==> config.mk <==
export PLATFORM = asap7
export DESIGN_NAME = regfile_read_sequencer
export DESIGN_NICKNAME = d
export VERILOG_FILES = /design/src/rtl/regfile_pkg.sv /design/src/rtl/regfile_addr_decoder.sv /design/src/rtl/regfile_read_sequencer.sv
export SDC_FILE = /design/constraint.sdc
export NUM_CORES = 1
export LEC_CHECK = 0
export BUFFER_PORTS_ARGS = -buffer_cell BUFx2_ASAP7_75t_R
export CAP_MARGIN = 20
export CORE_AREA = 1 1 7.4 7.6
export CORNER = WC
export DETAILED_ROUTE_END_ITERATION = 6
export DIE_AREA = 0 0 8.4 8.6
export PLACE_DENSITY_LB_ADDON = 0.1
export SETUP_SLACK_MARGIN = 10.0
export SYNTH_ARGS = -nofsm -noshare
export SYNTH_HDL_FRONTEND = slang
export SYNTH_SLANG_ARGS = --single-unit
==> constraint.sdc <==
# times in ps, capacitances in fF
create_clock -name clk -period 510 [get_ports clk]
set_input_delay 0 -clock clk [delete_from_list [all_inputs] [get_ports clk]]
set_output_delay 0 -clock clk [all_outputs]
set_load 5 [all_outputs]
==> src/rtl/regfile_pkg.sv <==
// Shared types and default geometry for the register file array and its read sequencer.
package regfile_pkg;

  localparam int RF_DEPTH = 8;
  localparam int RF_WIDTH = 8;

  typedef enum logic [1:0] {
    IDLE   = 2'd0,
    STREAM = 2'd1,
    DRAIN  = 2'd2,
    DONE   = 2'd3
  } rseq_state_t;

endpackage

==> src/rtl/regfile_addr_decoder.sv <==
// Address to one-hot decoder with enable; output is all-zero when disabled.
module regfile_addr_decoder #(
  parameter int DEPTH = 8,
  localparam int ADDR_W = $clog2(DEPTH)
) (
  input  logic              en,
  input  logic [ADDR_W-1:0] addr,
  output logic [DEPTH-1:0]  onehot
);

  always_comb begin
    onehot = '0;
    if (en) onehot[addr] = 1'b1;
  end

endmodule

==> src/rtl/regfile_read_sequencer.sv <==
// Walks a wrapping range of register file entries and streams each word out over valid/ready.
// Optional RSEQ_PARITY_EN adds out_parity, the even parity of each captured word.
module regfile_read_sequencer
  import regfile_pkg::*;
#(
  parameter int DEPTH = RF_DEPTH,
  parameter int WIDTH = RF_WIDTH,
  localparam int ADDR_W = $clog2(DEPTH)
) (
  input  logic              clk,
  input  logic              rst,
  input  logic              start,
  input  logic [ADDR_W-1:0] base_addr,
  input  logic [ADDR_W:0]   count,
  output logic              busy,
  output logic              done,
  output logic [DEPTH-1:0]  rf_read_en,
  input  logic [WIDTH-1:0]  rf_rdata,
  output logic              out_valid,
  input  logic              out_ready,
  output logic [WIDTH-1:0]  out_data,
  output logic [ADDR_W-1:0] out_addr
`ifdef RSEQ_PARITY_EN
  ,
  output logic              out_parity
`endif
);

  rseq_state_t       state;
  rseq_state_t       state_nxt;
  logic [ADDR_W-1:0] cur_addr;
  logic [ADDR_W:0]   remaining;
  logic [ADDR_W:0]   remaining_nxt;
  logic              accept;
  logic              fire;

  assign accept = out_valid && out_ready;
  // A read is issued only when the output register is free or being emptied this edge.
  assign fire   = (state == STREAM) && (remaining != '0) && (!out_valid || out_ready);
  assign remaining_nxt = fire ? (remaining - (ADDR_W+1)'(1)) : remaining;

  assign busy = (state != IDLE);
  assign done = (state == DONE);

  regfile_addr_decoder #(
    .DEPTH (DEPTH)
  ) u_decoder (
    .en     (fire),
    .addr   (cur_addr),
    .onehot (rf_read_en)
  );

  always_comb begin
    state_nxt = state;
    unique case (state)
      IDLE: begin
        if (start) state_nxt = (count != '0) ? STREAM : DONE;
      end
      STREAM: begin
        if (remaining_nxt == '0) state_nxt = (remaining == '0 && accept) ? DONE : DRAIN;
      end
      DRAIN: begin
        if (accept) state_nxt = DONE;
      end
      DONE: begin
        state_nxt = IDLE;
      end
      default: state_nxt = IDLE;
    endcase
  end

  always_ff @(posedge clk) begin
    if (rst) begin
      state <= IDLE;
    end else begin
      state <= state_nxt;
    end
  end

  // Scan pointer and remaining-word counter
  always_ff @(posedge clk) begin
    if (rst) begin
      cur_addr  <= '0;
      remaining <= '0;
    end else if (state == IDLE && start) begin
      cur_addr  <= base_addr;
      remaining <= count;
    end else if (fire) begin
      cur_addr  <= cur_addr + ADDR_W'(1);
      remaining <= remaining_nxt;
    end
  end

  // Output register: loads on fire, otherwise holds until accepted
  always_ff @(posedge clk) begin
    if (rst) begin
      out_valid <= 1'b0;
      out_data  <= '0;
      out_addr  <= '0;
    end else if (fire) begin
      out_valid <= 1'b1;
      out_data  <= rf_rdata;
      out_addr  <= cur_addr;
    end else if (accept) begin
      out_valid <= 1'b0;
    end
  end

`ifdef RSEQ_PARITY_EN
  always_ff @(posedge clk) begin
    if (rst) begin
      out_parity <= 1'b0;
    end else if (fire) begin
      out_parity <= ^rf_rdata;
    end
  end
`endif

endmodule

==> impl_metrics.ini <==
[timing]
max_freq_ghz = 2.12
fin_crit_sh_pct = 92.5
slew_headroom_pct = 37.1
setup_violations = 0
worst_slack_ps = 38.2
max_slew.worst_pin.slew_ps = 201
grt_setup_unrepaired = no
hold_ws_ps = 2.55
min_period_ps = 472
tns_ps = 0
finClkSkew_ps = 7.50
finalHoldViolations = 0
maxSlewViolCount = 0

[routing]
drt_pass1_iterations = 2
antenna_left = 0
wl_per_cell_um = 1.48
drcViolationCount = 0
drt-vias-per-instance = 6.00
drtIter0Drc = 22
drt-total-wl_um = 369
num_vias = 1493

[grt]
grt_pass1_vias = 1425
grt_pass1_wl_um = 606
grt_max_degree = 25
grt_util_all_layers_pct = 6.48
grt_remaining_overflow = 0

[layout]
layout_commonest_cell = BUFx2
antennaDiodeCount = 0
area_delta_synth_final_pct = 26.6
finish.utilization_pct = 54.4
mostFrequentLayoutCells = 67 x BUFx2, 24 x INVx1, 21 x DFFHQNx1
fin_nets = 221
layout-drive-gt1-share_pct = 52.7
finalNonFillerCells = 249
postLayoutCellArea_um2 = 22.5

[clocking]
cts_buffers = 3
insertion_delay_ps = 73
cts_tree = built
h-tree-depth = 1
clock-sinks = 21
clk_path_buf_depth = 2
clk_pin_slew_ps = 63
cts-root-buf = BUFx2
cts_resized = 0

[yosys]
synthAdderAreaFrac_pct = 0
synth_comb_area_leader = simple AND/OR/NAND/NOR gates
ys_ff_latch = 21
syn_area_per_cell_um2 = 0.115
synthSimpleGateAreaFrac_pct = 26.9
seq_area_frac_synth_pct = 34.5
syn_nets = 173
synth_cell_type_count = 23
synth_xor_area_share_pct = 0
synth_compound_area_share_pct = 21.8
syn_inst = 154
syn_area_um2 = 17.8
yosysWarningCount = 1

[die]
rows = 24
start_util_pct = 43.0
dieArea_um2 = 72.2
core-area_um2 = 41.3
die_h_um = 8.60
die_x_um = 8.40
ios = 41

[power_and_ir_drop]
total_power_mw = 0.122
ir_worst_vdd_mv = 1.03
powerDensity_mw_per_mm2 = 5410
p_leak_nw = 289

[placed_design]
post-place-ws_ps = 103
hpwlAfterDp_um = 262
placed_area_um2 = 20.3
place_congestion = 0.484
place_inst = 221
port_buffers = 40

[setup_path]
critical_path_required_ps = 510
critPathLaunchType = flip-flop
cp_max_fo = 24
arrival_ps = 472
critical_path_class = flip-flop to output pin
end_kind = output pin

[status]
status = complete, no violations

[job]
drv_cap = 0

[min_path]
hp-class = input pin to flip-flop
power breakdown:
part / internal [mW] / switching, mW / total (mW)
Sequential: 0.0471 / 0.00493 / 0.0520
Combinational: 0.0214 / 0.0239 / 0.0455
Clock: 0.0112 / 0.0127 / 0.0239
Total: 0.0797 / 0.0415 / 0.122
layer usage:
metal / up-vias / global-route usage [%] / routed length (µm)
M4: 26 / 2.31 / 25
M1: 606 / - / -
M6: 0 / 0 / 0
M3: 76 / 12.1 / 175
M2: 785 / 14.0 / 147
M5: 0 / 3.33 / 21
M7: - / 0 / 0
final cells by class:
type / instances / area (µm²)
timing repair buffer: 66 / 4.84
inverter: 24 / 1.05
sequential: 21 / 6.12
fill: 242 / 18.8
multi-input combinational: 86 / 8.65
clock buffer: 4 / 0.423
tap: 48 / 1.40
worst paths after layout:
path                            cells after the start         start             to  slack, ps
worst min-delay path                                4     out_ready      out_valid          3
worst max-delay path                                6  remaining[1]  rf_read_en[6]         38
worst min register to register                      2   out_addr[0]    out_addr[0]         96
worst max register to register                      6  remaining[3]   remaining[1]         89
timing repair:
action,4_1_cts,5_1_grt
hold endpoints to repair,9,5
setup buffers,0,5
hold buffers,14,5
setup endpoints to repair,0,8
cell families (layout without fill, tap and decap cells):
logic type,after synthesis,after routing
AO/OA/AOI/OAI,35,35
buffers and inverters,47,94
flip-flops,21,21
AND/OR/NAND/NOR,51,51
worst max-delay path: stages, from the launching register on:
cell and delay, ps:
DFFHQNx1 110, AND4x2 45, OR4x1 59, BUFx3 58
NOR2x1 36, AND3x1 41, BUFx2 43
synthesized netlist by cell type:
library cell	instances	area share (%)
NAND3x1	2	1.8
OR5x1	1	0.66
OA33x2	1	0.82
AO21x1	4	2.0
OR4x1	4	2.3
NAND2x1	8	3.9
BUFx6f	2	1.6
AND2x2	1	0.49
AND3x1	11	5.4
AO32x1	4	2.6
OA211x2	14	9.2
BUFx3	8	3.9
OAI21x1	1	0.66
DFFHQNx1	21	34
OA21x2	9	5.2
BUFx2	13	5.3
AND4x2	1	0.66
AOI21x1	2	1.3
OR2x2	10	4.9
AND4x1	4	2.3
OR3x1	4	2.0
INVx1	24	5.9
NOR2x1	5	2.5
registers in the layout, summed over array words and instances (netlist names):
name       count
remaining      4
out_valid      1
out_data       8
out_addr       3
state          2
cur_addr       3
Power figures use the tool's default switching activity.
